Note: the PDK is modified. The flow below ran on ASAP7 with modified .lib files, in which the cells' delays, pin capacitances and power were randomly rescaled. The results are therefore not those of the original ASAP7. The other PDK files (.lef, .gds, wire RC) are unchanged.

## src/rtl/fetch_pkg.sv

```systemverilog
// Shared types and widths for the Redux-V fetch stage.
package fetch_pkg;

    localparam int ADDR_W  = 8;
    localparam int INSTR_W = 8;
    localparam int CNT_W   = 16;

    typedef enum logic [1:0] {
        IDLE  = 2'd0,
        RUN   = 2'd1,
        DRAIN = 2'd2
    } fetch_state_t;

endpackage

```

## src/rtl/fetch_controller.sv

```systemverilog
// Fetch sequencer: owns the PC, reads instruction memory and presents one
// registered instruction per cycle to decode over a valid/ready handshake.
module fetch_controller
    import fetch_pkg::*;
#(
    parameter int                ADDR_W   = fetch_pkg::ADDR_W,
    parameter int                INSTR_W  = fetch_pkg::INSTR_W,
    parameter logic [ADDR_W-1:0] RESET_PC = '0
) (
    input  logic               clk,
    input  logic               rst_n,
    input  logic               start,
    input  logic               halt_req,
    input  logic               redirect_valid,
    input  logic [ADDR_W-1:0]  redirect_pc,
    output logic [ADDR_W-1:0]  imem_addr,
    input  logic [INSTR_W-1:0] imem_data,
    output logic               out_valid,
    input  logic               out_ready,
    output logic [INSTR_W-1:0] out_instr,
    output logic [ADDR_W-1:0]  out_pc,
    output logic               running,
    output logic [CNT_W-1:0]   fetch_count
);

    fetch_state_t      state;
    fetch_state_t      state_next;
    logic [ADDR_W-1:0] pc;
    logic              slot_free;
    logic              fetch_en;
    logic              deliver;

    assign imem_addr = pc;
    assign running   = (state == RUN);
    assign slot_free = !out_valid || out_ready;

    // Redirect and halt both suppress the fetch; a redirect also voids any handshake.
    assign fetch_en = (state == RUN) && slot_free && !redirect_valid && !halt_req;
    assign deliver  = out_valid && out_ready && !redirect_valid;

    always_ff @(posedge clk or negedge rst_n) begin
        if (!rst_n) begin
            state <= IDLE;
        end else begin
            state <= state_next;
        end
    end

    always_comb begin
        state_next = state;
        case (state)
            IDLE: begin
                if (start && !halt_req) begin
                    state_next = RUN;
                end
            end
            RUN: begin
                if (halt_req) begin
                    state_next = DRAIN;
                end
            end
            DRAIN: begin
                if (!out_valid || out_ready) begin
                    state_next = IDLE;
                end
            end
            default: state_next = IDLE;
        endcase
    end

    always_ff @(posedge clk or negedge rst_n) begin
        if (!rst_n) begin
            pc        <= RESET_PC;
            out_valid <= 1'b0;
            out_instr <= '0;
            out_pc    <= '0;
        end else if (redirect_valid) begin
            pc        <= redirect_pc;
            out_valid <= 1'b0;
        end else if (fetch_en) begin
            out_instr <= imem_data;
            out_pc    <= pc;
            out_valid <= 1'b1;
            pc        <= pc + 1'b1;
        end else if (deliver) begin
            out_valid <= 1'b0;
        end
    end

    always_ff @(posedge clk or negedge rst_n) begin
        if (!rst_n) begin
            fetch_count <= '0;
        end else if (deliver && (fetch_count != {CNT_W{1'b1}})) begin
            fetch_count <= fetch_count + 1'b1;
        end
    end

endmodule

```

## config.mk

```make
export PLATFORM = asap7
export DESIGN_NAME = fetch_controller
export DESIGN_NICKNAME = d
export VERILOG_FILES = /design/src/rtl/fetch_pkg.sv /design/src/rtl/fetch_controller.sv
export SDC_FILE = /design/constraint.sdc
export NUM_CORES = 1
export LEC_CHECK = 0
export ABC_AREA = 1
export BUFFER_PORTS_ARGS = -buffer_cell BUFx3_ASAP7_75t_R
export CORE_ASPECT_RATIO = 0.75
export CORE_MARGIN = 1
export CORE_UTILIZATION = 56
export CORNER = WC
export DETAILED_ROUTE_END_ITERATION = 8
export PLACE_DENSITY_LB_ADDON = 0.05
export SETUP_SLACK_MARGIN = 10.0
export SYNTH_ARGS = -nofsm -noshare
export SYNTH_HDL_FRONTEND = slang
export SYNTH_SLANG_ARGS = --single-unit
export WC_NLDM_LIB_FILES = /design/modified/asap7sc7p5t_AO_RVT_SS_nldm_211120.lib /design/modified/asap7sc7p5t_INVBUF_RVT_SS_nldm_220122.lib /design/modified/asap7sc7p5t_OA_RVT_SS_nldm_211120.lib /design/modified/asap7sc7p5t_SIMPLE_RVT_SS_nldm_211120.lib /design/modified/asap7sc7p5t_SEQ_RVT_SS_nldm_220123.lib
```

## constraint.sdc

```tcl
# times in ps, capacitances in fF
create_clock -name clk -period 375 [get_ports clk]
set_clock_uncertainty 15 [all_clocks]
set_input_delay 18.75 -clock clk [delete_from_list [all_inputs] [get_ports clk]]
set_output_delay 18.75 -clock clk [all_outputs]
set_load 1 [all_outputs]
```

## asap7_excerpts/config.mk

```make
# From asap7/config.mk (excerpt)
# A value set with ?= is a default, which the design's own settings replace.
export DONT_USE_CELLS          = *x1p*_ASAP7* *xp*_ASAP7*
export DONT_USE_CELLS          += SDF* ICG*
export IO_PLACER_H             ?= M4
export IO_PLACER_V             ?= M5
export PLACE_DENSITY ?= 0.60
export MIN_ROUTING_LAYER       ?= M2
export MIN_CLK_ROUTING_LAYER   ?= M4
export MAX_ROUTING_LAYER       ?= M7
```

## asap7_excerpts/tech.lef

```lef
# From asap7/lef/asap7_tech_1x_201209.lef (excerpt)
LAYER M2
  TYPE ROUTING ;
  DIRECTION HORIZONTAL ;
  WIDTH 0.018 ;
  PITCH 0.045 0.036 ;
END M2
LAYER M3
  TYPE ROUTING ;
  DIRECTION VERTICAL ;
  PITCH 0.036 ;
  WIDTH 0.018 ;
END M3
LAYER M4
  TYPE ROUTING ;
  DIRECTION HORIZONTAL ;
  PITCH 0.048 ;
  WIDTH 0.024 ;
END M4
LAYER M5
  TYPE ROUTING ;
  DIRECTION VERTICAL ;
  PITCH 0.048 ;
  WIDTH 0.024 ;
END M5
LAYER M6
  TYPE ROUTING ;
  DIRECTION HORIZONTAL ;
  PITCH 0.064 ;
  WIDTH 0.032 ;
END M6
LAYER M7
  TYPE ROUTING ;
  DIRECTION VERTICAL ;
  PITCH 0.064 ;
  WIDTH 0.032 ;
  TYPE ROUTING ;
  DIRECTION VERTICAL ;
END M7
# From asap7/lef/asap7sc7p5t_28_R_1x_220121a.lef (excerpt)
SITE asap7sc7p5t
  CLASS CORE ;
  SIZE 0.054 BY 0.270 ;
END asap7sc7p5t
```

## asap7_excerpts/setRC.tcl

```tcl
# From asap7/setRC.tcl (excerpt)
# kohm/um and fF/um, for estimates until the routed wires are extracted.
set_layer_rc -layer M2 -resistance 4.62311E-02 -capacitance 1.84542E-01
set_layer_rc -layer M3 -resistance 3.63251E-02 -capacitance 1.53955E-01
set_layer_rc -layer M4 -resistance 2.03083E-02 -capacitance 1.89434E-01
set_layer_rc -layer M5 -resistance 1.93005E-02 -capacitance 1.71593E-01
set_layer_rc -layer M6 -resistance 1.18619E-02 -capacitance 1.76146E-01
set_layer_rc -layer M7 -resistance 1.25311E-02 -capacitance 1.47030E-01
set_wire_rc -signal -resistance 3.23151E-02 -capacitance 1.73323E-01
set_wire_rc -clock -resistance 5.13971E-02 -capacitance 1.44549E-01
```

## asap7_excerpts/modified/cells.lib

```liberty
/* modified .lib: these are not the original PDK's values */
/* An excerpt, not the whole library; the values are the modified ones that the flow read. It holds,
   for a selection of cell families, the type with the most total area after synthesis (run 1). Some
   cells of the worst setup path after synthesis (run 1) are included. Some of that path's arcs have
   their delay table, with only the index points near the path's slews and loads. Of an arc's
   conditions, only those that set its delay on the path are kept. The other tables are samples, cut
   to their first index points. All files have the units and conditions of the first. Other cells,
   attributes and tables are omitted. */
/* /design/modified/asap7sc7p5t_AO_RVT_SS_nldm_211120.lib (modified) */
library (asap7sc7p5t_AO_RVT_SS_nldm_211120) {
  delay_model : table_lookup;
  capacitive_load_unit (1,ff);
  leakage_power_unit : "1pW";
  time_unit : "1ps";
  voltage_unit : "1V";
  nom_voltage : 0.63;
  lu_table_template (delay_template_7x7_x1) {
    variable_1 : input_net_transition;
    variable_2 : total_output_net_capacitance;
  }
  cell (AO21x1_ASAP7_75t_R) {
    area : 0.08748;
    leakage_power () {
      value : 2122.11;
    }
    pin (Y) {
      direction : output;
      function : "(A1 * A2) + (B)";
      max_capacitance : 46.08;
      timing () {
        related_pin : "A1";
        timing_sense : positive_unate;
        timing_type : combinational;
        cell_rise (delay_template_7x7_x1) {
          index_1 ("5, 10");
          index_2 ("0.72, 1.44, 2.88");
          values ( \
            "26.0022, 31.5353, 41.7294", \
            "27.3328, 32.8692, 43.0619" \
          );
        }
      }
    }
    pin (A1) {
      direction : input;
      capacitance : 0.653423;
      rise_capacitance : 0.653423;
      fall_capacitance : 0.643966;
    }
    pin (A2) {
      direction : input;
      capacitance : 0.67088;
      rise_capacitance : 0.670578;
      fall_capacitance : 0.67088;
    }
    pin (B) {
      direction : input;
      capacitance : 0.672009;
      rise_capacitance : 0.667183;
      fall_capacitance : 0.672009;
    }
  }
}
/* /design/modified/asap7sc7p5t_INVBUF_RVT_SS_nldm_220122.lib (modified) */
library (asap7sc7p5t_INVBUF_RVT_SS_nldm_211120) {
  lu_table_template (delay_template_7x7_x1) {
    variable_1 : input_net_transition;
    variable_2 : total_output_net_capacitance;
  }
  cell (BUFx2_ASAP7_75t_R) {
    area : 0.0729;
    leakage_power () {
      value : 1206.98;
    }
    pin (Y) {
      direction : output;
      function : "A";
      max_capacitance : 92.16;
    }
    pin (A) {
      direction : input;
      capacitance : 0.552085;
      rise_capacitance : 0.552085;
      fall_capacitance : 0.551949;
    }
  }
  cell (BUFx3_ASAP7_75t_R) {
    area : 0.08748;
    pin (Y) {
      direction : output;
      function : "A";
      max_capacitance : 92.16;
      timing () {
        related_pin : "A";
        timing_sense : positive_unate;
        timing_type : combinational;
        cell_rise (delay_template_7x7_x1) {
          index_1 ("20, 40, 80");
          index_2 ("2.88, 5.76, 11.52");
          values ( \
            "33.656, 40.9534, 54.7403", \
            "41.0119, 48.2764, 62.0536", \
            "51.7567, 59.2132, 73.0956" \
          );
        }
      }
    }
    pin (A) {
      direction : input;
      capacitance : 0.640601;
      rise_capacitance : 0.640545;
      fall_capacitance : 0.640601;
    }
  }
  cell (INVx1_ASAP7_75t_R) {
    area : 0.04374;
    leakage_power () {
      value : 466.724;
    }
    pin (Y) {
      direction : output;
      function : "!A";
      max_capacitance : 46.08;
      timing () {
        related_pin : "A";
        timing_sense : negative_unate;
        timing_type : combinational;
        cell_rise (delay_template_7x7_x1) {
          index_1 ("5, 10, 20");
          index_2 ("0.72, 1.44, 2.88");
          values ( \
            "10.9296, 16.0856, 26.2666", \
            "12.8761, 18.0676, 28.2602", \
            "16.731, 22.0317, 32.2472" \
          );
        }
      }
    }
    pin (A) {
      direction : input;
      capacitance : 0.706095;
      rise_capacitance : 0.706095;
      fall_capacitance : 0.705297;
    }
  }
}
/* /design/modified/asap7sc7p5t_OA_RVT_SS_nldm_211120.lib (modified) */
library (asap7sc7p5t_OA_RVT_SS_nldm_211120) {
  lu_table_template (delay_template_7x7_x1) {
    variable_1 : input_net_transition;
    variable_2 : total_output_net_capacitance;
  }
  power_lut_template (power_template_7x7_x1) {
    variable_1 : input_transition_time;
    variable_2 : total_output_net_capacitance;
  }
  cell (OAI21x1_ASAP7_75t_R) {
    area : 0.11664;
    leakage_power () {
      value : 2061.95;
    }
    pin (Y) {
      direction : output;
      function : "(!A1 * !A2) + (!B)";
      max_capacitance : 46.08;
      timing () {
        related_pin : "B";
        timing_sense : negative_unate;
        timing_type : combinational;
        when : "(!A1 * A2)";
        cell_rise (delay_template_7x7_x1) {
          index_1 ("10, 20, 40");
          index_2 ("0.72, 1.44");
          values ( \
            "6.90145, 8.58657", \
            "9.05763, 11.108", \
            "11.9564, 14.82" \
          );
        }
      }
      internal_power () {
        related_pin : "B";
        when : "(!A1 * A2)";
        rise_power (power_template_7x7_x1) {
          index_1 ("5, 10, 20");
          index_2 ("0.72, 1.44");
          values ( \
            "0.301963, 0.305741", \
            "0.296596, 0.300366", \
            "0.289357, 0.294436" \
          );
        }
      }
    }
    pin (A1) {
      direction : input;
      capacitance : 1.01796;
      rise_capacitance : 1.01796;
      fall_capacitance : 1.0083;
    }
    pin (A2) {
      direction : input;
      capacitance : 0.865623;
      rise_capacitance : 0.865623;
      fall_capacitance : 0.863774;
    }
    pin (B) {
      direction : input;
      capacitance : 1.15588;
      rise_capacitance : 1.15497;
      fall_capacitance : 1.15588;
    }
  }
}
/* /design/modified/asap7sc7p5t_SIMPLE_RVT_SS_nldm_211120.lib (modified) */
library (asap7sc7p5t_SIMPLE_RVT_SS_nldm_211120) {
  lu_table_template (delay_template_7x7_x1) {
    variable_1 : input_net_transition;
    variable_2 : total_output_net_capacitance;
  }
  power_lut_template (power_template_7x7_x1) {
    variable_1 : input_transition_time;
    variable_2 : total_output_net_capacitance;
  }
  cell (AND2x2_ASAP7_75t_R) {
    area : 0.08748;
    leakage_power () {
      value : 3139.26;
    }
    pin (Y) {
      direction : output;
      function : "(A * B)";
      max_capacitance : 92.16;
      timing () {
        related_pin : "A";
        timing_sense : positive_unate;
        timing_type : combinational;
        cell_rise (delay_template_7x7_x1) {
          index_1 ("5, 10, 20");
          index_2 ("1.44, 2.88, 5.76");
          values ( \
            "25.7818, 30.9513, 40.0564", \
            "27.081, 32.2479, 41.3594", \
            "29.4677, 34.6186, 43.7272" \
          );
        }
      }
    }
    pin (A) {
      direction : input;
      capacitance : 0.617544;
      rise_capacitance : 0.617544;
      fall_capacitance : 0.603273;
    }
    pin (B) {
      direction : input;
      capacitance : 0.676735;
      rise_capacitance : 0.676045;
      fall_capacitance : 0.676735;
    }
  }
  cell (NAND2x1_ASAP7_75t_R) {
    area : 0.08748;
    leakage_power () {
      value : 1366.67;
    }
    pin (Y) {
      direction : output;
      function : "(!A) + (!B)";
      max_capacitance : 46.08;
      timing () {
        related_pin : "B";
        timing_sense : negative_unate;
        timing_type : combinational;
        cell_fall (delay_template_7x7_x1) {
          index_1 ("40, 80");
          index_2 ("0.72, 1.44");
          values ( \
            "15.6838, 20.1678", \
            "20.0764, 26.2273" \
          );
        }
      }
      internal_power () {
        related_pin : "B";
        rise_power (power_template_7x7_x1) {
          index_1 ("5, 10, 20");
          index_2 ("0.72, 1.44");
          values ( \
            "0.250831, 0.258677", \
            "0.24053, 0.250353", \
            "0.23253, 0.237829" \
          );
        }
      }
    }
    pin (A) {
      direction : input;
      capacitance : 1.18387;
      rise_capacitance : 1.18387;
      fall_capacitance : 1.1423;
    }
    pin (B) {
      direction : input;
      capacitance : 1.18329;
      rise_capacitance : 1.18317;
      fall_capacitance : 1.18329;
    }
  }
  cell (NOR2x1_ASAP7_75t_R) {
    area : 0.08748;
    leakage_power () {
      value : 1298.43;
    }
    pin (Y) {
      direction : output;
      function : "(!A * !B)";
      max_capacitance : 46.08;
    }
    pin (A) {
      direction : input;
      capacitance : 1.24107;
      rise_capacitance : 1.20528;
      fall_capacitance : 1.24107;
    }
    pin (B) {
      direction : input;
      capacitance : 1.26146;
      rise_capacitance : 1.26146;
      fall_capacitance : 1.25919;
    }
  }
  cell (NOR2x2_ASAP7_75t_R) {
    area : 0.1458;
    pin (Y) {
      direction : output;
      function : "(!A * !B)";
      max_capacitance : 92.16;
      timing () {
        related_pin : "A";
        timing_sense : negative_unate;
        timing_type : combinational;
        cell_rise (delay_template_7x7_x1) {
          index_1 ("20, 40, 80");
          index_2 ("2.88, 5.76, 11.52");
          values ( \
            "14.9027, 20.9451, 32.9014", \
            "17.8908, 24.3106, 36.2559", \
            "21.822, 29.6148, 42.9232" \
          );
        }
      }
    }
    pin (A) {
      direction : input;
      capacitance : 2.38937;
      rise_capacitance : 2.32127;
      fall_capacitance : 2.38937;
    }
    pin (B) {
      direction : input;
      capacitance : 2.54393;
      rise_capacitance : 2.54393;
      fall_capacitance : 2.5406;
    }
  }
  cell (OR2x2_ASAP7_75t_R) {
    area : 0.08748;
    leakage_power () {
      value : 1218.66;
    }
    pin (Y) {
      direction : output;
      function : "(A) + (B)";
      max_capacitance : 92.16;
      timing () {
        related_pin : "A";
        timing_sense : positive_unate;
        timing_type : combinational;
        cell_fall (delay_template_7x7_x1) {
          index_1 ("20, 40");
          index_2 ("2.88, 5.76, 11.52");
          values ( \
            "30.3615, 36.218, 46.4773", \
            "33.6515, 39.5412, 49.7897" \
          );
        }
      }
    }
    pin (A) {
      direction : input;
      capacitance : 0.605484;
      rise_capacitance : 0.594743;
      fall_capacitance : 0.605484;
    }
    pin (B) {
      direction : input;
      capacitance : 0.623131;
      rise_capacitance : 0.623131;
      fall_capacitance : 0.621843;
    }
  }
  cell (TIEHIx1_ASAP7_75t_R) {
    area : 0.04374;
    leakage_power () {
      value : 0.84639;
    }
    pin (H) {
      direction : output;
      function : "1";
    }
  }
  cell (XOR2x2_ASAP7_75t_R) {
    area : 0.16038;
    leakage_power () {
      value : 3818.17;
    }
    pin (Y) {
      direction : output;
      function : "(A * !B) + (!A * B)";
      max_capacitance : 92.16;
      timing () {
        related_pin : "A";
        timing_sense : positive_unate;
        timing_type : combinational;
        when : "!B";
        cell_rise (delay_template_7x7_x1) {
          index_1 ("5, 10, 20");
          index_2 ("1.44, 2.88, 5.76");
          values ( \
            "32.3966, 38.3846, 48.7019", \
            "33.8251, 39.8003, 50.1103", \
            "36.2859, 42.2609, 52.5543" \
          );
        }
      }
    }
    pin (A) {
      direction : input;
      capacitance : 1.15227;
      rise_capacitance : 1.06557;
      fall_capacitance : 1.15227;
    }
    pin (B) {
      direction : input;
      capacitance : 1.22557;
      rise_capacitance : 1.22557;
      fall_capacitance : 1.21469;
    }
  }
}
/* /design/modified/asap7sc7p5t_SEQ_RVT_SS_nldm_220123.lib (modified) */
library (asap7sc7p5t_SEQ_RVT_SS_nldm_220123) {
  lu_table_template (delay_template_7x7) {
    variable_1 : input_net_transition;
    variable_2 : total_output_net_capacitance;
  }
  power_lut_template (passive_power_template_7x1) {
    variable_1 : input_transition_time;
  }
  cell (DFFASRHQNx1_ASAP7_75t_R) {
    area : 0.37908;
    leakage_power () {
      value : 3884.26;
    }
    pin (QN) {
      direction : output;
      function : "IQN";
      max_capacitance : 46.08;
      timing () {
        related_pin : "CLK";
        timing_sense : non_unate;
        timing_type : rising_edge;
        cell_fall (delay_template_7x7) {
          index_1 ("5, 10, 20");
          index_2 ("0.72, 1.44");
          values ( \
            "53.0279, 59.2009", \
            "54.2371, 60.4241", \
            "56.6801, 62.8516" \
          );
        }
      }
    }
    pin (CLK) {
      direction : input;
      capacitance : 0.420963;
      rise_capacitance : 0.420963;
      fall_capacitance : 0.420394;
      internal_power () {
        when : "(!D * !RESETN * !SETN * !QN)";
        rise_power (passive_power_template_7x1) {
          index_1 ("5, 10");
          values ( \
            "0.318402, 0.316044" \
          );
        }
      }
    }
    pin (D) {
      direction : input;
      capacitance : 0.511977;
      rise_capacitance : 0.511977;
      fall_capacitance : 0.506042;
    }
    pin (RESETN) {
      direction : input;
      capacitance : 0.682904;
      rise_capacitance : 0.682904;
      fall_capacitance : 0.680034;
    }
    pin (SETN) {
      direction : input;
      capacitance : 0.995618;
      rise_capacitance : 0.995618;
      fall_capacitance : 0.995123;
    }
    ff (IQN,IQNN) {
      clear : "!SETN";
      clocked_on : "CLK";
      next_state : "!D";
      preset : "!RESETN";
    }
  }
}
```

Results with the modified .lib:
=== Word level (Yosys, flattened, before mapping) ===
Index checks and enable logic that the tools add are counted.
Widths: inputs -> output; s select.

* Input bits: 22
* Word-level logic and storage cells: 40
* Register bits: 43

* Equality and inequality tests: 6
* Bitwise operators: 1
* Reduce and logical (&&, ||, !) cells: 16
* $add $sub $neg: 2
* Muxes and demuxes: 9

{| class="wikitable"
|+ Operators with widths
! kind !! number
|-
| $add 16x1->16 const B || 1
|-
| $mux 8 || 2
|-
| $ne 16x16->1 const B || 1
|-
| $add 8x1->8 const B || 1
|-
| $logic_and 1x1->1 || 7
|-
| $mux 2 || 3
|-
| $ne 2x2->1 const B || 3
|-
| $pmux 2 s3 || 1
|-
| $logic_not 1->1 || 3
|-
| $mux 1 || 3
|-
| $reduce_and 3->1 || 1
|-
| $reduce_bool 3->1 || 1
|-
| $eq 2x1->1 const B || 1
|-
| $eq 2x2->1 const B || 1
|-
| $logic_not 2->1 || 1
|-
| $reduce_and 2->1 || 1
|-
| $reduce_bool 2->1 || 1
|-
| $logic_or 1x1->1 || 1
|-
| $not 1->1 || 1
|}

=== Logic depth before layout (Yosys ltp) ===
Gate-level depths: netlist (run 1).

* Word-level depth: 7
* Mapped depth: 8

=== Worst setup path after synthesis (run 1) ===
OpenSTA, ideal clock, no wires.

* Kind: register to register
* Start: register fetch_count[0]
* End: register fetch_count[13]
* Data required time: 336.4 ps
* Slack: 49.7 ps
* Cell stages (with the launch flop): 9
* Data arrival time: 286.7 ps
* Buffers on the path: 2
* Clock period less this slack: 325.3 ps
* Path through: DFFASRHQNx1 -> BUFx6f -> NOR2x2 -> NAND2x2 -> OR2x2 -> OAI21x1 -> BUFx3 -> NAND2x1 -> OAI21x1

* Cells in the longest elaborated chain, start to end: 2
* Elaborated cells on any way between the ends: 3
* Those cells by class: 1 x add/sub; 1 x eq/ne; 1 x reduce/logical

{| class="wikitable"
|+ RTL lines
! element !! line !! RTL
|-
| start: declaration || fetch_controller.sv:23 || <nowiki>output logic [CNT_W-1:0] fetch_count</nowiki>
|-
| start signal: assignment || fetch_controller.sv:94 || <nowiki>fetch_count <= fetch_count + 1'b1;</nowiki>
|-
| branches (longest 2 deep; another with $add 16x1->16) || - ||
|}

Several ways; the timed one is not identified.
A chain may end at the register's enable or synchronous reset.

=== Worst setup path in the final report (run 1) ===
* Start: register state[1]
* End: register out_instr[7]

* Cells in the longest elaborated chain, start to end: 5

{| class="wikitable"
|+ RTL lines
! element !! line !! RTL
|-
| start: declaration || fetch_controller.sv:26 || <nowiki>fetch_state_t state;</nowiki>
|-
| start signal: assignment || fetch_controller.sv:45 || <nowiki>state <= state_next;</nowiki>
|-
| $eq 2x1->1 || fetch_controller.sv:38 || <nowiki>assign fetch_en = (state == RUN) && slot_free && !redirect_valid && !halt_req;</nowiki>
|-
| $logic_and 1x1->1 (3 in a row) || fetch_controller.sv:38 ||
|-
| $reduce_and 2->1 (no line) || - ||
|-
| end signal: assignment || fetch_controller.sv:81 || <nowiki>out_instr <= imem_data;</nowiki>
|-
| end: declaration || fetch_controller.sv:20 || <nowiki>output logic [INSTR_W-1:0] out_instr,</nowiki>
|}

Every way passes these cells.

=== The excerpt's cells in the synthesized netlist (run 1) ===
{| class="wikitable"
|+ Instances and area
! cell !! number !! area (µm²)
|-
| DFFASRHQNx1 || 43 || 16.300
|-
| OAI21x1 || 34 || 3.966
|-
| NAND2x1 || 45 || 3.937
|-
| INVx1 || 48 || 2.100
|-
| NOR2x1 || 24 || 2.100
|-
| XOR2x2 || 7 || 1.123
|-
| OR2x2 || 11 || 0.962
|-
| AO21x1 || 5 || 0.437
|-
| BUFx2 || 4 || 0.292
|-
| BUFx3 || 3 || 0.262
|-
| AND2x2 || 2 || 0.175
|-
| NOR2x2 || 1 || 0.146
|-
| TIEHIx1 || 1 || 0.044
|-
| types not in the excerpt (14) || 55 || 6.648
|-
| all cells || 283 || 38.491
|}

=== Worst setup path after synthesis (run 1), arc by arc ===
OpenSTA, ideal clock, no wires.

* Kind: register to register
* Launch clock arrival: 0.0 ps

{| class="wikitable"
|+ Arc by arc
! cell !! arc !! edge in and out !! input transition (ps) !! fanout !! output load (fF) !! arc delay (ps)
|-
| DFFASRHQNx1 || CLK -> QN || rise -> fall || 0.0 || 1 || 1.22 || 56.1
|-
| BUFx6f || A -> Y || fall -> fall || 27.6 || 5 || 6.89 || 39.2
|-
| NOR2x2 || A -> Y || fall -> rise || 20.8 || 4 || 6.44 || 22.5
|-
| NAND2x2 || A -> Y || rise -> fall || 38.8 || 4 || 3.39 || 20.7
|-
| OR2x2 || A -> Y || fall -> fall || 27.3 || 4 || 5.41 || 36.7
|-
| OAI21x1 || A1 -> Y || fall -> rise || 25.1 || 3 || 2.50 || 22.5
|-
| BUFx3 || A -> Y || rise -> rise || 33.4 || 10 || 11.01 || 58.4
|-
| NAND2x1 || B -> Y || rise -> fall || 63.1 || 1 || 1.16 || 21.5
|-
| OAI21x1 || B -> Y || fall -> rise || 24.4 || 1 || 0.51 || 9.1
|}

* Data arrival time: 286.7 ps
* Data required time: 336.4 ps
* Slack: 49.7 ps

Results with the modified .lib:
==> parameters.txt, run 1 <==
Parameter                              Value

Global route
  Pin count of the biggest net entering global routing ... 44
  Aggregate global routing overflow ... 0
  Vias in the first global route ... roughly 2700
  First-pass GRT wire length ... roughly 1.2 mm
  Overall Global Routing Usage ... 8.937%

Clock network
  CTS Sinks ... 43
  Clock-pin transition on the worst setup and hold timing paths ... 63 ps
  Buffer cell driving the clock tree root ... BUFx2
  Cts bufs inserted ... 5
  TritonCTS clock tree ... built
  Max Buffers Root-to-Sink ... 2
  Clock latency of the later-clocked register in the worst-skew pair ... 94 ps
  Maximum level of the CTS H-tree ... 2

Route
  DRC ... 0
  Drt via density ... 5.794
  Total number of vias ... 2926
  Routed length on M4 ... 67 um
  Number of antenna-violating nets in the routed design ... 0
  Total Routed Length ... 745 um
  Wire length on M3 ... 356 um
  DRT M2 WL ... roughly 290 um
  Number of DRC markers in iteration 0 ... 90
  Initial DRT Pass Iterations ... 3
  Max Used Layer ... M5
  Routed length per placed instance ... around 1.5 um

Die
  Y dimension of the die ... ~9 um
  Die width ... about 12 um
  Floorplan row count ... 26
  Area inside the core boundary ... 66.72 um^2
  Die area ... 106.2 um^2
  Number of ports placed on the die boundary ... 64
  Effective utilization at floorplan ... 57.69%

Final layout
  Area of combinational cells with multiple inputs ... 19.03 um^2
  Synth-to-Final Area Change ... 36.06%
  Net count of the finished layout ... between 400 and 500
  Reg area ... 16.30 um^2
  Most common cell after layout, fill and taps aside ... BUFx2
  Antenna diode instance count ... 0
  Fraction of layout cells with a size suffix above 1 ... 41.50%
  Top library cells by usage in the layout, fill and taps aside ... 69 x BUFx2, 64 x BUFx3, 48 x INVx1, 45 x NAND2x1
  Fillers ... 354

Setup path
  CP Data Required Time ... roughly 430 ps
  Type of element capturing the critical path ... flip-flop
  WP data arrival ... 417 ps
  Category of the critical setup timing path ... reg2reg
  Reg-to-reg startpoint ... state[1]$_DFFE_PN0P_
  Element type at the critical path start ... flip-flop
  Highest fanout seen on the critical path ... 19
  Launching instance or port of the critical path ... state[1]$_DFFE_PN0P_

Timing
  Final-report setup violation count ... 0
  Final Hold Fails ... 0
  Worst-case headroom to the max-slew limit ... 59.68%
  Measured slew at the worst slew-check pin ... between 100 and 150 ps
  Post-route minimum period ... 357.4 ps
  Top achievable clock speed ... 2798 MHz
  Hold_ws ... 4.070 ps
  Period utilization ... 95.30%
  Final TNS setup ... 0 ps
  Final Slew Violations ... 0
  Setup repair after global routing missed its margin ... true

Placement
  Port buffer count ... 63
  Gpl congestion ... 0.5383
  HPWL Detailed ... 532.2 um

Synth
  Cell Area, Synth ... 38.49 um^2
  Post-synthesis sequential element count ... 43
  Seq/Total Area, Yosys ... a little over two fifths
  Unique cell type count in the Yosys netlist ... 27
  Fraction of registers with async set/reset ... 100.0%
  Synthesized instance count ... 283
  Synthesized area per cell ... around 0.14 um^2
  Count of warnings emitted by yosys ... 1
  Cells taking the most area after synthesis ... DFFASRHQNx1 42%, OAI21x1 10%, NAND2x1 10%
  Cell accounting for the most synthesized area ... DFFASRHQNx1
  Synth Flop Type ... DFFASRHQNx1
  Fraction of post-synthesis cell area in the top cell type by area ... about 42%

Flow run
  Number of maximum-capacitance constraint violations ... 0

Pwr
  Maximum VDD drop ... 2.448 mV
  Total power draw ... 0.3616 mW
  Share of total power in combinational logic ... 34.5%
  P_int ... between 0.2 and 0.3 mW
  Leakage Power ... 493.8 nW
  Switching part of the total power ... 28.50%
  Power Dens Cells ... about 6900 nW/um^2
  Power spent charging and discharging nets ... 0.1031 mW
  Sequential cell fraction of total power ... 49.5%
  Clock group share of total power ... 16.0%

Hold path
  Tightest Hold Check Type ... in2reg
  Worst min-delay path startpoint ... redirect_valid

Status
  Result of the run ... completed
## per-stage QoR
| stage | utilization, % | std cells | cell area [um^2] | worst slack [ps] |
|---|---|---|---|---|
| after floorplan | - | 325 | 40.33 | 49.67 |
| after global placement | 70.30 | 434 | 46.90 | 39.93 |
| after detailed placement | 70.30 | 434 | 46.90 | 32.99 |
| after CTS | 78.19 | 503 | 52.17 | 18.51 |
| after global routing | 78.50 | 505 | 52.37 | 4.027 |
| final | 78.50 | 505 | 52.37 | 17.61 |
## area by class of cell
| cell class | instances | area share [%] |
|---|---|---|
| clock buffers | 7 | 1.225 |
| well taps | 52 | 2.895 |
| multi-input cells | 180 | 36.33 |
| clock inverters | 1 | 0.1392 |
| inverters | 49 | 4.120 |
| tie cells | 43 | 3.591 |
| flip-flops and latches | 43 | 31.12 |
| repair buffers | 130 | 20.57 |
## what timing repair did
action | CTS | global route
endpoints found under the setup margin | 0 | 7
setup buffers | 0 | 0
hold endpoints to repair | 65 | 1
hold buffers | 61 | 2
## registers in the layout, indices dropped and copies added, names as in the netlist
signal / cells
out_pc: 8
imem_addr: 8
state: 2
out_instr: 8
out_valid: 1
fetch_count: 16
## power groups by stage
stage	Sequential [mW]	Clock (mW)	Combinational, mW
floorplan	0.180	0	0.0802
global placement	0.183	0	0.114
detailed placement	0.183	0	0.115
CTS	0.179	0.0582	0.125
global route	0.181	0.0614	0.131
finish	0.179	0.0577	0.125
## final timing paths
path                                                    end  cells past startpoint  slack, ps
worst max-delay path               out_instr[7]$_DFFE_PN0P_                      7         18
worst min-delay path               imem_addr[1]$_DFFE_PN0P_                      5          4
worst max register to register     out_instr[7]$_DFFE_PN0P_                      7         18
worst min register to register     out_instr[3]$_DFFE_PN0P_                      1         36
max in group asynchronous        fetch_count[5]$_DFFE_PN0P_                      5        271
min in group asynchronous       fetch_count[13]$_DFFE_PN0P_                      5         25
## critical path, cell delays in order (launching register included)
cell and delay, ps:
DFFASRHQNx1 74, INVx1 25, OR3x1 39, NOR3x1 47
BUFx10 71, NAND2x1 17, BUFx2 36, OAI21x1 8
## cell usage after synthesis, types with 2 or more instances
library cell and count:
AND2x2 2, AND3x1 2, AO21x1 5, BUFx2 4, BUFx3 3, BUFx6f 2, DFFASRHQNx1 43, INVx1 48
NAND2x1 45, NAND3x1 2, NOR2x1 24, NOR3x1 9, OA21x2 22, OA31x2 2, OAI21x1 34, OR2x2 11
OR3x1 8, XNOR2x2 2, XOR2x2 7
## kinds of logic after synthesis
logic type	Yosys count	synth area share [%]
compound gates	64	18.71
flops	43	42.35
buf+inv	59	8.106
simple gates	106	26.52
other cells	1	0.1136
xor+xnor	10	4.205
## metal layers
layer  vias to the layer above  track usage, %
M1                        1171               -
M2                        1556           20.62
M3                         162           16.84
M4                          37           3.087
M5                           0           3.271
M6                           0               0
M7                           -               0
Power figures use the tool's default switching activity.
==> inputs of run 2 (changes only) <==
- CAP_MARGIN: unset -> 5
- CELL_PAD_IN_SITES_DETAIL_PLACEMENT: unset -> 0
- CELL_PAD_IN_SITES_GLOBAL_PLACEMENT: unset -> 2
- CORE_UTILIZATION: 56 -> 36
Results with the modified .lib:
==> parameters.txt, run 2 (same netlist as run 1, synthesis figures left out) <==
Parameter                              Value

Clock network
  Cts bufs inserted ... 5 (unchanged)
  CTS Sinks ... 43 (unchanged)
  Clock latency of the later-clocked register in the worst-skew pair ... 91 ps (-4 ps)
  Max Buffers Root-to-Sink ... 2 (unchanged)
  Hold_buf cts ... 60 (-1.6%)
  Clock-pin transition on the worst setup and hold timing paths ... 38 ps (-25 ps)
  Number of setup buffers added after CTS ... 0 (unchanged)
  Buffer cell driving the clock tree root ... BUFx4
  Maximum level of the CTS H-tree ... 2 (unchanged)
  TritonCTS clock tree ... built

Route
  Number of antenna-violating nets in the routed design ... 0 (unchanged)
  Wire length on M3 ... 315 um (-12%)
  Number of DRC markers in iteration 0 ... 60 (-33%)
  Total Routed Length ... 735 um (-1.3%)
  Drt via density ... 5.569 (-3.9%)
  Routed length per placed instance ... 1.422 um (-3.6%)
  Initial DRT Pass Iterations ... 2 (-1)
  Routed length on M4 ... 57 um (-15%)
  Total number of vias ... 2879 (-1.6%)
  DRT M2 WL ... 334 um (+15%)
  DRC ... 0 (unchanged)

Setup path
  Type of element capturing the critical path ... flip-flop
  CP Data Required Time ... 433 ps (about the same)
  Slowest library cell on the worst path ... DFFASRHQNx1
  Highest fanout seen on the critical path ... 11 (-8)
  Category of the critical setup timing path ... reg2reg
  Cell-by-cell listing of the critical path ... NOR2x1 > NAND2x2 > OR2x2 > OAI21x1 > BUFx3 > XOR2x1
  Critical Path Max Stage Delay ... 82 ps (+8 ps)
  Element type at the critical path start ... flip-flop
  WP data arrival ... 405 ps (-12 ps)

Placement
  Placed cells ... 448 (+3.2%)
  Port buffer count ... 63 (unchanged)
  HPWL Detailed ... 541.3 um (+1.7%)
  Gpl congestion ... 0.5188 (-3.6%)

Die
  Effective utilization at floorplan ... 37.50% (-20 points)
  Number of ports placed on the die boundary ... 64 (unchanged)
  Floorplan row count ... 32 (+23%)
  Die area ... 152.7 um^2 (+44%)
  Y dimension of the die ... 10.95 um (+19%)
  Area inside the core boundary ... 102.6 um^2 (+54%)
  Die width ... 13.94 um (+20%)

Final layout
  Final standard cell utilization of the core ... 51.45% (-27 points)
  Top library cells by usage in the layout, fill and taps aside ... 65 x BUFx3, 63 x BUFx2, 48 x INVx1, 45 x NAND2x1
  Antenna diode instance count ... 0 (unchanged)
  Synth-to-Final Area Change ... 37.20%
  Reg with most FFs ... fetch_count
  Post-route insts no fill ... 517 (+2.4%)
  Net count of the finished layout ... 474 (unchanged)
  Number of flip-flops under the largest register name ... 16 (unchanged)
  Fraction of layout cells with a size suffix above 1 ... 41.50% (unchanged)
  Most common cell after layout, fill and taps aside ... BUFx3

Pwr
  Power Dens Cells ... 7052 nW/um^2 (+2.1%)
  Leakage Power ... 492.5 nW (-0.26%)
  Maximum VDD drop ... 1.809 mV (-26%)

Timing
  Post-route minimum period ... 346.9 ps (-10.49 ps)
  Top achievable clock speed ... 2883 MHz (+3.0%)
  Final Slew Violations ... 0 (unchanged)
  Period utilization ... 92.51% (-2.8 points)
  Final Hold Fails ... 0 (unchanged)
  Final TNS setup ... 0 ps (unchanged)
  Setup repair after global routing missed its margin ... false
  Measured slew at the worst slew-check pin ... 133.0 ps (+3.996 ps)
  Final-report setup violation count ... 0 (unchanged)
  Worst-case headroom to the max-slew limit ... 58.44% (-1.2 points)

Global route
  Aggregate global routing overflow ... 0 (unchanged)
  Pin count of the biggest net entering global routing ... 44 (unchanged)
  Overall Global Routing Usage ... 6.212% (-2.7 points)
  First-pass GRT wire length ... 1.231 mm (-1.4%)
  Vias in the first global route ... 2765 (+2.0%)

Status
  Result of the run ... completed

Flow run
  Number of maximum-capacitance constraint violations ... 0 (unchanged)

Hold path
  Tightest Hold Check Type ... in2reg
[run 2: routing by layer]
layer	GRT usage [%]	vias to the layer above	part of all wire (%)
M7	0	-	0
M2	15.04	1560	45
M3	10.90	111	43
M6	0	0	0
M1	-	1171	-
M4	2.708	37	7.8
M5	2.021	0	3.7
[run 2: power by group]
group / total (mW) / internal, mW / switching, mW
Sequential: 0.179 / 0.161 / 0.0178
Clock: 0.0689 / 0.0355 / 0.0333
Combinational: 0.124 / 0.0742 / 0.0498
Total: 0.372 / 0.271 / 0.101
[run 2: cell type report]
class                      count  area (um^2)
multi-input combinational    180        19.03
timing repair buffer         130        10.64
tap                           64        1.866
clock buffer                   8       0.9331
tie                           43        1.881
inverter                      49        2.158
sequential                    43        16.30
fill                         613        49.83
[run 2: final timing paths]
| check | end | slack, ps | from | cells past startpoint |
|---|---|---|---|---|
| hold reg to reg | out_instr[5]$_DFFE_PN0P_ | 36 | out_instr[5]$_DFFE_PN0P_ | 1 |
| min in group asynchronous | out_pc[1]$_DFFE_PN0P_ | 6 | rst_n | 4 |
| setup / recovery | fetch_count[0]$_DFFE_PN0P_ | 28 | fetch_count[2]$_DFFE_PN0P_ | 6 |
| hold / removal | out_instr[3]$_DFFE_PN0P_ | 3 | imem_data[3] | 5 |
| max in group asynchronous | out_pc[6]$_DFFE_PN0P_ | 298 | rst_n | 4 |
| setup reg to reg | fetch_count[0]$_DFFE_PN0P_ | 28 | fetch_count[2]$_DFFE_PN0P_ | 6 |
[run 2: worst max-delay path, delay by kind of cell, from the launching register on]
kind,cells,cell delay (ps)
flops,1,82
xor+xnor,1,45
buf+inv,1,62
simple gates,3,101
compound gates,1,21
[run 2: stage by stage]
step	cell area [um^2]	worst slack, ps	hold slack [ps]	total power [mW]
floorplan	40.33	49.67	-14.89	0.2600
global placement	47.33	31.52	37.68	0.2982
detailed placement	47.33	28.90	37.96	0.2982
CTS	52.74	28.03	0.2570	0.3760
global route	52.81	16.78	0.1839	0.3857
finish	52.81	28.10	2.798	0.3724
==> inputs of run 3 (changes only) <==
- BUFFER_PORTS_ARGS: -buffer_cell BUFx3_ASAP7_75t_R -> -buffer_cell BUFx2_ASAP7_75t_R
Results with the modified .lib:
==> parameters.txt, run 3 (same netlist as run 1, synthesis figures left out) <==
Parameter                              Value

Status
  Result of the run ... completed

Clock network
  Cts bufs inserted ... 5 (unchanged)
  CTS Sinks ... 43 (unchanged)
  Max Buffers Root-to-Sink ... 2 (unchanged)
  Maximum level of the CTS H-tree ... 2 (unchanged)
  Buffer cell driving the clock tree root ... BUFx4
  Clock latency of the later-clocked register in the worst-skew pair ... 91 ps (about the same)
  TritonCTS clock tree ... built
  Clock-pin transition on the worst setup and hold timing paths ... 42 ps (+3 ps)

Pwr
  Leakage Power ... 461.2 nW (-6.4%)
  Total power draw ... 0.3649 mW (-2.0%)
  Switching part of the total power ... 28.14% (+1.0 points)
  Maximum VDD drop ... 1.777 mV (-1.8%)
  Clock group share of total power ... 19.9% (+1.4 points)
  P_int ... 0.2618 mW (-3.4%)
  Power Dens Cells ... 7151 nW/um^2 (+1.4%)
  Sequential cell fraction of total power ... 49.1% (+1.0 points)
  Power spent charging and discharging nets ... 0.1027 mW (+1.8%)
  Share of total power in combinational logic ... 31.0% (-2.4 points)

Setup path
  Reg-to-reg startpoint ... fetch_count[2]$_DFFE_PN0P_
  Category of the critical setup timing path ... reg2reg
  WP data arrival ... 409 ps (+4 ps)
  Launching instance or port of the critical path ... fetch_count[2]$_DFFE_PN0P_
  Type of element capturing the critical path ... flip-flop
  Cell-by-cell listing of the critical path ... NOR2x1 > NAND2x2 > OR2x2 > OAI21x1 > BUFx3 > XOR2x1
  Highest fanout seen on the critical path ... 11 (unchanged)
  CP bufs+invs ... 1 (unchanged)
  Element type at the critical path start ... flip-flop
  Critical Path Max Stage Delay ... 83 ps (about the same)
  Slowest library cell on the worst path ... DFFASRHQNx1
  Top cell family by delay on the critical path ... simple AND/OR/NAND/NOR gates
  CP Data Required Time ... 435 ps (about the same)

Final layout
  Antenna diode instance count ... 0 (unchanged)
  Most common cell after layout, fill and taps aside ... BUFx2
  Final standard cell utilization of the core ... 49.72% (-1.7 points)
  Net count of the finished layout ... 461 (-2.7%)
  Top library cells by usage in the layout, fill and taps aside ... 112 x BUFx2, 48 x INVx1, 45 x NAND2x1, 43 x DFFASRHQNx1, 43 x TIEHIx1
  Reg with most FFs ... fetch_count
  Fraction of layout cells with a size suffix above 1 ... 39.77% (-1.7 points)
  Fillers ... 618 (+0.82%)
  Number of flip-flops under the largest register name ... 16 (unchanged)
  Synth-to-Final Area Change ... 32.58%

Placement
  HPWL Detailed ... 575.1 um (+6.2%)
  Port buffer count ... 63 (unchanged)
  Gpl congestion ... 0.5309 (+2.3%)

Timing
  Measured slew at the worst slew-check pin ... 152.2 ps (+19.21 ps)
  Final Slew Violations ... 0 (unchanged)
  Top achievable clock speed ... 2862 MHz (-0.72%)
  Setup repair after global routing missed its margin ... false
  Post-route minimum period ... 349.4 ps (+2.503 ps)
  Final Hold Fails ... 0 (unchanged)
  Final-report setup violation count ... 0 (unchanged)
  Final TNS setup ... 0 ps (unchanged)
  Worst-case headroom to the max-slew limit ... 52.43% (-6.0 points)
  Period utilization ... 93.17% (+0.67 points)

Route
  DRC ... 0 (unchanged)
  Number of antenna-violating nets in the routed design ... 0 (unchanged)
  Number of DRC markers in iteration 0 ... 32 (-47%)
  Drt via density ... 5.657 (+1.6%)
  Routed length per placed instance ... 1.514 um (+6.5%)
  Total Routed Length ... 763 um (+3.8%)
  Total number of vias ... 2851 (-0.97%)
  Initial DRT Pass Iterations ... 2 (unchanged)

Global route
  Aggregate global routing overflow ... 0 (unchanged)
  Pin count of the biggest net entering global routing ... 24 (-45%)
  First-pass GRT wire length ... 1.252 mm (+1.7%)
  Vias in the first global route ... 2746 (-0.69%)
  Overall Global Routing Usage ... 6.303% (+0.091 points)

Flow run
  Number of maximum-capacitance constraint violations ... 0 (unchanged)

Die
  Effective utilization at floorplan ... 37.50% (unchanged)
  Y dimension of the die ... 10.95 um (unchanged)
  Die area ... 152.7 um^2 (unchanged)
  Die width ... 13.94 um (unchanged)
  Area inside the core boundary ... 102.6 um^2 (unchanged)
  Floorplan row count ... 32 (unchanged)
  Number of ports placed on the die boundary ... 64 (unchanged)

Hold path
  Tightest Hold Check Type ... in2async
## run 3: cell types whose count changed in the layout (fill, tap and decap cells not counted), sizes merged
cell / before / now
INV: 49 / 50
BUF: 138 / 124
## run 3: worst paths after layout
path | cells after the start | slack [ps] | endpoint
max in group asynchronous | 4 | 274 | fetch_count[6]$_DFFE_PN0P_
hold / removal | 4 | 2 | out_pc[1]$_DFFE_PN0P_
min in group clk | 5 | 2 | out_instr[4]$_DFFE_PN0P_
hold reg to reg | 1 | 37 | out_instr[3]$_DFFE_PN0P_
setup / recovery | 6 | 26 | fetch_count[0]$_DFFE_PN0P_
setup reg to reg | 6 | 26 | fetch_count[0]$_DFFE_PN0P_
## run 3: worst min-delay path: stages
cell and delay, ps:
BUFx2 21, BUFx2 25, BUFx2 30, BUFx6f 44
## run 3: cell type report
class | count | area, um^2 | share of cell area [%]
clock buffers | 7 | 0.8894 | 1.743
clock inverters | 1 | 0.07290 | 0.1429
inverters | 49 | 2.158 | 4.229
multi-input cells | 180 | 19.03 | 37.29
flip-flops and latches | 43 | 16.30 | 31.94
well taps | 64 | 1.866 | 3.657
tie cells | 43 | 1.881 | 3.686
repair buffers | 117 | 8.835 | 17.31
## run 3: metrics by stage
stage | cell area (um^2) | hold slack (ps) | instances | setup WS [ps]
after detailed placement | 46.64 | 37.96 | 449 | 26.60
final | 51.03 | 1.510 | 504 | 25.60
after floorplan | 40.33 | -14.89 | 325 | 49.67
after global placement | 46.64 | 37.79 | 449 | 31.91
after CTS | 50.88 | 0.1924 | 502 | 26.13
after global routing | 51.03 | 1.347 | 504 | 10.74
## run 3: per-layer routing
metal	share of wire [%]	routed length [um]	global-route usage, %
M3	44	336	11.02
M7	0	0	0
M5	3.9	30	1.993
M6	0	0	0
M2	44	339	15.29
M4	7.3	56	2.813
## run 3: timing repair
action | CTS | global route
hold buffers | 45 | 2
endpoints found under the hold margin | 42 | 2
endpoints found under the setup margin | 0 | 0
resized for setup | 0 | 0
setup buffers | 0 | 0
## run 3: power by group through the flow
stage / Sequential, mW / Combinational (mW) / Clock, mW
floorplan: 0.180 / 0.0802 / 0
global placement: 0.183 / 0.107 / 0
detailed placement: 0.183 / 0.107 / 0
CTS: 0.179 / 0.114 / 0.0742
global route: 0.181 / 0.120 / 0.0772
finish: 0.179 / 0.113 / 0.0725
